**config.mk**
```make
export PLATFORM = ihp-sg13g2
export DESIGN_NAME = vga_frame_capture
export DESIGN_NICKNAME = d
export VERILOG_FILES = /design/src/rtl/vga_frame_capture.sv
export SDC_FILE = /design/constraint.sdc
export NUM_CORES = 1
export LEC_CHECK = 0
export ABC_CLOCK_PERIOD_IN_PS = 1800
export BUFFER_PORTS_ARGS = -buffer_cell sg13g2_buf_2
export CAP_MARGIN = 20
export CORE_MARGIN = 30
export CORE_UTILIZATION = 40
export DETAILED_ROUTE_END_ITERATION = 7
export SYNTH_ARGS = -nofsm -noshare
export SYNTH_HDL_FRONTEND = slang
export SYNTH_SLANG_ARGS = --single-unit
```
**constraint.sdc**
```tcl
create_clock -name vga_clk -period 1.8 [get_ports vga_clk]
set_clock_uncertainty 0.2 [all_clocks]
set_input_delay 0.18 -clock vga_clk [delete_from_list [all_inputs] [get_ports vga_clk]]
set_output_delay 0.18 -clock vga_clk [all_outputs]
set_load 0.03 [all_outputs]
```
**src/rtl/vga_frame_capture.sv**
```systemverilog
// Captures one VGA frame (or a continuous stream of frames) into a linear framebuffer.
// Pixels are written one cycle after they are sampled, at an address driven by a counter.
module vga_frame_capture #(
  parameter int unsigned H_ACTIVE = 800,
  parameter int unsigned V_ACTIVE = 600,
  parameter int unsigned ADDR_W   = 19
) (
  input  logic              vga_clk,
  input  logic              reset,
  input  logic              arm,
  input  logic              continuous,
  input  logic              blank_n,
  input  logic              VS,
  input  logic [7:0]        red,
  input  logic [7:0]        green,
  input  logic [7:0]        blue,
  output logic [ADDR_W-1:0] wr_addr,
  output logic [23:0]       wr_data,
  output logic              we,
  output logic              busy,
  output logic              frame_done,
  output logic              frame_err
);

  localparam int unsigned COL_W  = $clog2(H_ACTIVE + 1);
  localparam int unsigned LINE_W = $clog2(V_ACTIVE + 1);

  localparam logic [COL_W-1:0]  ColMax  = COL_W'(H_ACTIVE);
  localparam logic [LINE_W-1:0] LineMax = LINE_W'(V_ACTIVE);

  localparam logic [1:0] StIdle    = 2'd0;
  localparam logic [1:0] StArmed   = 2'd1;
  localparam logic [1:0] StCapture = 2'd2;

  logic [1:0]        state_q, state_d;
  logic [COL_W-1:0]  col_q, col_d;
  logic [LINE_W-1:0] line_q, line_d;
  logic [ADDR_W-1:0] addr_q, addr_d;
  logic [ADDR_W-1:0] wr_addr_q, wr_addr_d;
  logic [23:0]       wr_data_q, wr_data_d;
  logic              we_q, we_d;
  logic              done_q, done_d;
  logic              err_q, err_d;
  logic              vs_prev_q;
  logic              blank_prev_q;

  logic vs_start;
  logic line_end;

  assign vs_start = ~VS & vs_prev_q;
  assign line_end = ~blank_n & blank_prev_q;

  always_comb begin
    state_d   = state_q;
    col_d     = col_q;
    line_d    = line_q;
    addr_d    = addr_q;
    wr_addr_d = wr_addr_q;
    wr_data_d = wr_data_q;
    we_d      = 1'b0;
    done_d    = 1'b0;
    err_d     = err_q;

    case (state_q)
      StIdle: begin
        if (arm) begin
          state_d = StArmed;
          err_d   = 1'b0;
        end
      end

      // An edge coincident with arm was seen in StIdle, so it never reaches here.
      StArmed: begin
        if (vs_start) begin
          state_d = StCapture;
          col_d   = '0;
          line_d  = '0;
          addr_d  = '0;
        end
      end

      StCapture: begin
        if (vs_start) begin
          done_d  = 1'b1;
          if (line_q != LineMax) err_d = 1'b1;
          col_d   = '0;
          line_d  = '0;
          addr_d  = '0;
          state_d = continuous ? StCapture : StIdle;
        end else if (line_end) begin
          if (col_q != ColMax) err_d = 1'b1;
          if (line_q != LineMax) line_d = line_q + 1'b1;
          col_d = '0;
        end else if (blank_n) begin
          if ((col_q < ColMax) && (line_q < LineMax)) begin
            we_d      = 1'b1;
            wr_addr_d = addr_q;
            wr_data_d = {red, green, blue};
            addr_d    = addr_q + 1'b1;
            col_d     = col_q + 1'b1;
          end else begin
            // Overrun or extra line: pixel dropped, col stays saturated.
            err_d = 1'b1;
          end
        end
      end

      default: state_d = StIdle;
    endcase
  end

  always_ff @(posedge vga_clk) begin
    if (reset) begin
      state_q      <= StIdle;
      col_q        <= '0;
      line_q       <= '0;
      addr_q       <= '0;
      wr_addr_q    <= '0;
      wr_data_q    <= '0;
      we_q         <= 1'b0;
      done_q       <= 1'b0;
      err_q        <= 1'b0;
      vs_prev_q    <= 1'b1;
      blank_prev_q <= 1'b0;
    end else begin
      state_q      <= state_d;
      col_q        <= col_d;
      line_q       <= line_d;
      addr_q       <= addr_d;
      wr_addr_q    <= wr_addr_d;
      wr_data_q    <= wr_data_d;
      we_q         <= we_d;
      done_q       <= done_d;
      err_q        <= err_d;
      vs_prev_q    <= VS;
      blank_prev_q <= blank_n;
    end
  end

  assign wr_addr    = wr_addr_q;
  assign wr_data    = wr_data_q;
  assign we         = we_q;
  assign busy       = (state_q != StIdle);
  assign frame_done = done_q;
  assign frame_err  = err_q;

endmodule

```
### Word-level counts from Yosys, hierarchy flattened

Index checks and enable logic that the tools add are counted.

| operators by class | value |
|---|---|
| add/sub/neg operators | 3 |
| order comparisons | 2 |
| eq/ne operators | 17 |
| mux-type cells | 31 |
| bitwise operators | 7 |
| reduce and logical (&&, ||, !) cells | 13 |

Operators by type and width:

| cell | number |
|---|---|
| 19-bit 2-to-1 mux | 5 |
| 10-bit 2-to-1 mux | 8 |
| 10-bit case mux with 2 select lines | 2 |
| 19-bit case mux with 2 select lines | 1 |
| 10-bit by 1-bit adder with 10-bit output, second input constant | 2 |
| 10-bit less-than comparator, second input constant | 2 |
| 10-bit != test, second input constant | 2 |
| 19-bit by 1-bit adder with 19-bit output, second input constant | 1 |
| 3-bit != test, second input constant | 6 |
| 4-bit != test, second input constant | 4 |
| 5-bit AND reduction | 2 |
| 1-bit 2-to-1 mux | 9 |
| 2-bit 2-to-1 mux | 4 |
| 4-bit AND reduction | 2 |
| 2-bit != test, second input constant | 3 |
| 2-bit case mux with 3 select lines | 1 |
| 6-bit AND reduction | 1 |
| 2-bit nonzero test | 3 |
| 1-bit inverter | 5 |
| 5-bit OR reduction | 1 |
| 3-bit AND reduction | 1 |
| 1-bit bitwise AND | 2 |
| 2-bit by 1-bit == test with 1-bit output, second input constant | 1 |
| 2-bit == test, second input constant | 1 |
| other kinds (4) | 4 |

| storage, ports and cells | value |
|---|---|
| register bits after elaboration | 89 |
| logic and storage cells | 84 |

### Longest topological paths before layout

Gate-level depths: netlist (run 1).

| depth | value |
|---|---|
| word-level depth | 7 |
| gate-level depth with buffers | 9 |
| mapped depth without buffers | 6 |

### Least setup slack after synthesis (run 1)

OpenSTA, ideal clock, no wires.

| path | value |
|---|---|
| path type | register -> register |
| from | reg state_q[1] |
| to | reg line_q[9] |
| arrival | 1.263 ns |
| slack | 0.215 ns |
| cell stages (with the launch flop) | 8 |
| path buffers | 1 |
| period minus slack after synthesis | 1.585 ns |
| cells stage by stage | dfrbpq_1 buf_8 nor2b_2 nand3_1 o21ai_1 nand4_1 or3_1 a21oi_1 |

| between the ends | value |
|---|---|
| word-level cells in the longest chain between the ends | 3 |
| elaborated cells on any way between the ends | 8 |
| classes of those cells | eq/ne: 5; mux: 1; reduce/logical: 2 |

RTL lines:

| item | line | text |
|---|---|---|
| start, declared | 35 | `logic [1:0] state_q, state_d;` |
| start signal, assigned | 114 | `state_q <= StIdle;` |
| start signal, assigned | 126 | `state_q <= state_d;` |
| 2-bit == test / 2-bit by 1-bit == test with 1-bit output (equally long branches) | 64 | `case (state_q)` |
| 3-bit != test (no source line), or another cell as far along | - |  |
| 4-bit AND reduction (no source line) | - |  |
| end signal, assigned | 128 | `line_q <= line_d;` |
| end, declared | 37 | `logic [LINE_W-1:0] line_q, line_d;` |

Parallel ways exist; a longest one is shown, timed or not.
A chain may end at the register's enable or synchronous reset.

### Worst setup path after layout (run 1)

| path | value |
|---|---|
| from | in VS |
| to | reg addr_q[12] |

| between the ends | value |
|---|---|
| word-level cells in the longest chain between the ends | 4 |
| elaborated cells on any way between the ends | 9 |
| classes of those cells | eq/ne: 4; mux: 2; bitwise: 2; reduce/logical: 1 |

RTL lines:

| item | line | text |
|---|---|---|
| start, declared | 13 | `input logic VS,` |
| 1-bit inverter (*) | 50 | `assign vs_start = ~VS & vs_prev_q;` |
| 1-bit bitwise AND (*) | 50 |  |
| 3-bit != test (no source line), or another cell as far along | - |  |
| 5-bit AND reduction (no source line) / 19-bit case mux with 2 select lines (equally long branches) | - |  |
| end signal, assigned | 129 | `addr_q <= addr_d;` |
| end, declared | 38 | `logic [ADDR_W-1:0] addr_q, addr_d;` |

Mark *: on every way between the ends. The rest lies on a longest branch, timed or not.

==> results of run 1 <==
==> metrics by stage <==
step	utilization	cells
CTS	0.553	683
global route	0.556	687
detailed placement	0.487	631
global placement	0.487	631
finish	0.556	687
floorplan	-	542
==> area by class of cell <==
class                           instances  share of cell area
Clock buffer                           17              0.0714
Clock inverter                          7             0.00363
Inverter                                8             0.00415
Multi-Input combinational cell        325               0.296
Sequential cell                        89               0.415
Tie cell                               89              0.0615
Timing Repair Buffer                  152               0.148
==> Yosys cell counts, types with 2 or more instances <==
library cell  count
xnor2_1           8
nor3_1            6
and4_1            4
buf_1            28
nor4_1            4
a21oi_1          53
nand3b_1          2
a21o_1            3
mux2_1            2
nor2b_1           4
nor2b_2           2
or3_1             4
or2_1             2
o21ai_1          50
nand4_1          19
nand2b_1          4
xor2_1           24
dfrbpq_1         89
nand3_1          12
and2_1           10
nor2_1           43
nand2_1          59
or2_2             2
a221oi_1          4
inv_1             8
==> sequential cells by signal, indices dropped and copies added (netlist names) <==
register / flops
frame_done: 1
blank_prev_q: 1
col_q: 10
frame_err: 1
state_q: 2
wr_data: 24
wr_addr: 19
addr_q: 19
line_q: 10
vs_prev_q: 1
we: 1
==> how the worst min path moves through the flow <==
stage | from | to | depth (start not counted)
after floorplan | col_q[9] | col_q[9] | 2
after global placement | col_q[9] | col_q[9] | 2
after detailed placement | col_q[9] | col_q[9] | 2
after CTS | arm | state_q[0] | 4
after global routing | arm | state_q[0] | 4
final | arm | state_q[0] | 4
==> power by group <==
part	internal [uW]	switching [uW]	total [uW]
clock	1340	613	1950
combinational	90.6	116	207
sequential	2700	10.5	2710
total	4130	739	4870
==> cells by family after synthesis <==
logic type	after synthesis
flops	89
simple gates	180
xor+xnor	32
buf+inv	39
other cells	1
mux	2
compound gates	111
==> routing by layer <==
metal | vias up | track usage
Metal5 | - | 0
Metal4 | 0 | 0
Metal3 | 58 | 0.0813
Metal2 | 1619 | 0.145
Metal1 | 2000 | -
==> repair_timing <==
action | CTS | global route
hold buffers | 28 | 0
setup buffers | 0 | 4
endpoints found under the hold margin | 32 | 0
endpoints found under the setup margin | 0 | 15
gates resized for setup | 0 | 5
==> cells in the final DEF (no fill, tap or decap), drive strengths merged <==
cell,count
a21o,3
nor4,4
nand3,12
buf,141
mux2,2
o21ai,50
dfrbpq,89
and3,1
nand4,19
or3,4
nor2,43
or2,4
and4,4
or4,1
xor2,24
nand3b,2
tiehi,89
dlygate4sd3,28
a22oi,1
inv,15
and2,10
a21oi,53
nand2,59
xnor2,8
nor2b,6
nand2b,5
nor3,6
a221oi,4
==> tightest hold or removal path, stage by stage <==
cell	delay, ns
buf_2	0.06
nor2_1	0.06
or4_1	0.12
a21oi_1	0.07
==> summary.md, run 1 <==
| Metric | Value |
|---|---|
| Outcome | `finished with violations` |
| Failing checks | `max-fanout violations` |
| Simple-gate area share of the yosys netlist | `0.201` |
| Pleak | `a little under 0.6 uW` |
| First-pass GRT wire length | `between 20 and 25 mm` |
| Power Density | `between 400 and 500 mW/mm2` |
| R2R setup slack | `0.12 ns` |
| Cell Area, Placed | `roughly 0.0092 mm2` |
| Routed wire per std cell | `around 23 um` |
| Row cnt | `36` |
| Design area | `approximately 0.010 mm2` |
| Synthesis warning total | `1` |
| Gr usage total | `0.0549` |
| Post-synthesis compound-gate area fraction | `0.134` |
| Core Region | `~0.019 mm2` |
| Fillers | `between 1000 and 1500` |
| Worst path cell trace | `dlygate4sd3_1, buf_2, nand2b_2, a21o_1, a221oi_1, buf_8, buf_1, nand4_1, xor2_1, nor2_1` |
| Final ANT Viol Nets | `0` |
| WS Path Type | `in2reg` |
| Max-Cap Viols | `0` |
| Worst path bufs/invs | `4` |
| Skew-Pair Late Insertion Delay | `about 0.3 ns` |
| Post-Syn Instances | `around 450` |
| Die width | `about 200 um` |
| # IOs | `77` |
| Relative slew slack | `0.888` |
| Max incr delay on CP | `0.36 ns` |
| Metal3 WL post-DR | `a little over 6 mm` |
| Fmax | `580 MHz` |
| Vias in the first global route | `a little under 4000` |
| Worst EP required | `1.77 ns` |
| CP endpoint | `addr_q[12]` |
| Share of cells above drive strength 1 | `0.162` |
| Antenna cells | `0` |
| WL Metal2 | `9.19 mm` |
| Worst path top cell family by delay | `buffers and inverters` |
| Drt first pass iters | `5` |
| Arrival time worst endpoint | `~1.7 ns` |
| Largest net degree at the start of global routing | `17` |
| Post-Route WL | `15.6 mm` |
| Max-fanout violation count | `1` |
| Die ar. | `0.0397 mm2` |
| Syn_area_per_cell | `roughly 17 um2` |
| Synth top area share | `0.562` |
| Reg2reg start | `state_q[0]` |
| Area grow syn2layout | `35.2%` |
| Crit-path slowest cell | `dlygate4sd3_1` |
| Mapped cell area | `just under 0.008 mm2` |
| TritonCTS buffer count | `17` |
| CP endpoint kind | `register` |
| Clock Tree Root | `buf_8` |
| Reg2reg path depth | `8` |
| Initial core utilization | `0.411` |
| CTS tree | `done` |
| Height of the die | `199 um` |
| Synth top area cells | `dfrbpq_1, a21oi_1, o21ai_1` |
| RSZ-0062 raised after global routing | `true` |
| Worst-path maximum fanout | `8` |
| CP Depth | `10` |
| Top FF cell, synth | `dfrbpq_1` |
| Top routing layer in use | `Metal4` |
| Setup violators final | `0` |
| Largest family of logic cells by synthesized area | `simple AND/OR/NAND/NOR gates` |
| Via/cell ratio | `approximately 5.4` |
| Hold Crit Class | `in2reg` |
| Worst r2r dst | `addr_q[12]` |
| Setup TNS | `0 ns` |
| Critical Path Source | `VS` |
| Slew @ Worst Pin | `between 0.2 and 0.3 ns` |
| IO buf count | `76` |
| Max Root-Sink Buffers | `2` |
| Metal4 wire len | `between 300 and 400 um` |
| Tapcell Cnt | `0` |
| RD Place Congestion | `roughly 0.5` |
| Yosys cell types | `33` |
| Worst-path clk slew | `approximately 0.030 ns` |
| Share of synthesized area spent on multiplexers | `0.00468` |
| Final period utilization | `0.959` |
| Total power | `around 5000 uW` |
| Half-perimeter wire length after placement | `12.0 mm` |
| Place WS | `about 0.046 ns` |
| Via count | `3677` |
| Final Max Slew Viols | `0` |
| # DRC | `0` |
| Crit path launch type | `input port` |
| Minimum clock period | `~1.7 ns` |
| Initial DRC Count | `213` |
| Initial antenna violation count | `0` |
| Synth Register Bits | `89` |
| Reg area | `roughly 0.0044 mm2` |
| Hold WS | `~0.026 ns` |
| Multi-input logic area | `~0.0031 mm2` |
| Nets | `about 700` |
| Fin. Hold Viols | `0` |
| Largest area contributor in the netlist | `dfrbpq_1` |
| Register area share after synthesis | `0.562` |
| Xor/xnor share of the synthesized area | `0.0598` |
| Final worst slack | `about 0.074 ns` |
| Clock sink count | `between 80 and 90` |
| H-tree levels | `4` |
| Peak VDD IR | `roughly 6400 uV` |
| Overflow after GRT | `0` |
(Power assumes the default switching activity.)
==> run 2: changes to the inputs <==
ABC_AREA = 1   (was unset)
ABC_CLOCK_PERIOD_IN_PS = 2200   (was 1800)
CORE_UTILIZATION = 60   (was 40)
PLACE_DENSITY = 0.87   (was unset)
clock period = 2.2 ns   (was 1.8 ns; I/O delays follow)
==> run 2 against run 1 <==
- total power shrank 31%
- register-to-register slack gained 0.24 ns
- largest cell class unchanged
- the run still ends with max-fanout violations unresolved
- count of clock-buffer cells in the layout is the same
==> summary.md, run 2 <==
| Metric | Value |
|---|---|
| Outcome | `finished with violations` |
| Failing checks | `max-fanout violations` |
| Post-synthesis compound-gate area fraction | `0.144 (+0.00940)` |
| Reg2reg path depth | `11 (+3)` |
| WL Metal2 | `8.56 mm (-6.8%)` |
| Synth top cells by count | `dfrbpq_1, inv_1, a21oi_1, nor2_1, o21ai_1` |
| Fin. Hold Viols | `0 (unchanged)` |
| Crit-path slowest cell | `dlygate4sd3_1` |
| Final Max Slew Viols | `0 (unchanged)` |
| H-tree levels | `4 (unchanged)` |
| Metal3 WL post-DR | `6.01 mm (-2.3%)` |
| Largest family of logic cells by synthesized area | `simple AND/OR/NAND/NOR gates` |
| Register area share after synthesis | `0.579 (+0.0172)` |
| Metal4 wire len | `461 um (+52%)` |
| Post-Syn Instances | `474 (+4.4%)` |
| Half-perimeter wire length after placement | `11.3 mm (-5.5%)` |
| RD Place Congestion | `0.517 (+3.1%)` |
| Xor/xnor share of the synthesized area | `0.00578 (-0.0541)` |
| Largest net degree at the start of global routing | `17 (unchanged)` |
| Synth top area cells | `dfrbpq_1, a21oi_1, o21ai_1` |
| TritonCTS buffer count | `17 (unchanged)` |
| Setup bufs post-CTS | `0 (unchanged)` |
| Area grow syn2layout | `30.9%` |
| Setup violators final | `0 (unchanged)` |
| # IOs | `77 (unchanged)` |
| CP Depth | `15 (+5)` |
| Slew @ Worst Pin | `0.268 ns (-0.0130 ns)` |
| Worst-path clk slew | `0.04 ns (about the same)` |
| Overflow after GRT | `0 (unchanged)` |
| Final period utilization | `0.896` |
| Initial antenna violation count | `0 (unchanged)` |
| Largest area contributor in the netlist | `dfrbpq_1` |
| Relative slew slack | `0.893 (+0.00520)` |
| Multi-input logic area | `0.00253 mm2 (-19%)` |
| Worst path top cell family by delay | `buffers and inverters` |
| Setup TNS | `0 ns (unchanged)` |
| IO buf count | `76 (unchanged)` |
| Max incr delay on CP | `0.38 ns (+0.02 ns)` |
| Max-fanout violation count | `1 (unchanged)` |
| Critical Path Source | `VS` |
| First-pass GRT wire length | `23.5 mm (-6.0%)` |
| Hold WS | `0.0824 ns (+0.0564 ns)` |
| Via/cell ratio | `5.34 (-0.29%)` |
| Die width | `172 um (-14%)` |
| Max Root-Sink Buffers | `2 (unchanged)` |
| Clock sink count | `89 (unchanged)` |
| Fmax | `507 MHz` |
| Cts hold-fix bufs | `32 (+14%)` |
| Yosys cell types | `27 (-18%)` |
| Core Region | `0.0122 mm2 (-35%)` |
| CP endpoint kind | `register` |
| Worst r2r dst | `wr_data[22]` |
| Reg2reg start | `col_q[6]` |
| Count leader, synth | `dfrbpq_1` |
| Share of cells above drive strength 1 | `0.180 (+0.0182)` |
| Via count | `3741 (+1.7%)` |
| Worst path bufs/invs | `8 (+4)` |
| Top FF cell, synth | `dfrbpq_1` |
| Final ANT Viol Nets | `0 (unchanged)` |
| CTS resizes | `0 (unchanged)` |
| Antenna cells | `0 (unchanged)` |
| Largest register FFs | `24 (unchanged)` |
| CP endpoint | `wr_data[22]` |
| Fillers | `467 (-56%)` |
| Share of synthesized area spent on multiplexers | `0 (-0.00468)` |
| Minimum clock period | `between 1.5 and 2 ns` |
| Synthesis warning total | `1 (unchanged)` |
| Clock Tree Root | `buf_4` |
| CTS tree | `done` |
| WS Path Type | `in2reg` |
| Skew-Pair Late Insertion Delay | `0.33 ns (+0.03 ns)` |
| Top cell by count, worst path | `inv_4` |
| Initial core utilization | `0.617 (+0.206)` |
| Worst EP required | `2.21 ns (+0.44 ns)` |
| Tapcell Cnt | `0 (unchanged)` |
| Crit path launch type | `input port` |
| Drt first pass iters | `4 (-1)` |
| RSZ-0062 raised after global routing | `false` |
| Reg area | `0.00436 mm2 (unchanged)` |
| Synth top area share | `0.579 (+0.0172)` |
| Mapped cell area | `0.00753 mm2 (-3.0%)` |
| Peak VDD IR | `9220 uV (+45%)` |
| Routed wire per std cell | `21.4 um (-5.8%)` |
| Total power | `3350 uW (-31%)` |
| Gr usage total | `0.0703 (+0.0154)` |
| Post-Route WL | `15.0 mm (-3.9%)` |
| Syn_area_per_cell | `15.9 um2 (-7.1%)` |
| Height of the die | `172 um (-14%)` |
| Nets | `726 (+2.0%)` |
| Die ar. | `0.0296 mm2 (-25%)` |
| Worst path cell trace | `dlygate4sd3_1, buf_2, inv_4, nand2_2, inv_4, nand2_2, inv_2, nor2_2, inv_4, nand3_1, nor2_1, buf_2, buf_1, o21ai_1, a21oi_1` |
| Worst-path maximum fanout | `8 (unchanged)` |
| Vias in the first global route | `3737 (-5.5%)` |
| Max-Cap Viols | `0 (unchanged)` |
| Pleak | `0.215 uW (-63%)` |
| Initial DRC Count | `178 (-16%)` |
| Hold Crit Class | `reg2reg` |
| R2R setup slack | `0.36 ns (+0.24 ns)` |
| Synth Register Bits | `89 (unchanged)` |
| # DRC | `0 (unchanged)` |
| Row cnt | `29 (-19%)` |
| Arrival time worst endpoint | `1.98 ns (+0.29 ns)` |
| Power Density | `340 mW/mm2 (-27%)` |
| Simple-gate area share of the yosys netlist | `0.187 (-0.0139)` |
| Most frequent cells in the layout | `dfrbpq_1, tiehi, buf_2` |
-- run 2: changes by cell type after synthesis, moves of 10 or more --
cell     delta
a21oi_1    +10
and2_1     -10
buf_1      -10
inv_1      +61
nand2_1    -22
nand4_1    -14
nor3_1     +26
xor2_1     -23
-- run 2: logic make-up (layout without fill, tap and decap cells) --
family	after synthesis	in the layout
AO/OA/AOI/OAI	118	118
XOR/XNOR	3	3
buffers and inverters	99	238
flip-flops	89	89
other	1	89
AND/OR/NAND/NOR	164	164
-- run 2: through the flow --
stage	cells	area [um2]	utilization	worst slack, ns
2_1_floorplan	562	8170	-	0.603
3_3_place_gp	645	8900	0.729	0.399
3_5_place_dp	645	8900	0.729	0.324
4_1_cts	701	9860	0.807	0.245
5_1_grt	701	9860	0.807	0.124
6_report	701	9860	0.807	0.229
-- run 2: layer usage --
metal	vias to the layer above	track usage	part of all wire
Metal2	1691	0.194	0.57
Metal4	0	0	0.031
Metal5	-	0	0
Metal3	78	0.0983	0.40
Metal1	1972	-	-
-- run 2: how the worst min path moves through the flow --
stage | start | endpoint | slack, ns | cells past startpoint
4_1_cts | col_q[9] | col_q[9] | 0.08 | 2
2_1_floorplan | col_q[9] | col_q[9] | 0.06 | 2
5_1_grt | col_q[9] | col_q[9] | 0.12 | 2
3_5_place_dp | col_q[9] | col_q[9] | 0.08 | 2
3_3_place_gp | col_q[9] | col_q[9] | 0.07 | 2
6_report | col_q[9] | col_q[9] | 0.08 | 2
-- run 2: cell type report --
| type | instances | area share |
|---|---|---|
| Timing Repair Buffer | 134 | 0.143 |
| Clock buffer | 17 | 0.0398 |
| Sequential cell | 89 | 0.442 |
| Multi-Input combinational cell | 285 | 0.257 |
| Clock inverter | 7 | 0.00387 |
| Inverter | 80 | 0.0484 |
| Tie cell | 89 | 0.0655 |
-- run 2: report_power, final --
part | switching, uW | total [uW] | internal [uW]
clock network | 401 | 959 | 558
logic | 105 | 179 | 73.3
registers | 7.86 | 2220 | 2210
-- run 2: worst min-delay path, delay by kind of cell, from the launching register on --
family,cells,cell delay [ns]
simple gates,1,0.03
compound gates,1,0.04
flops,1,0.18
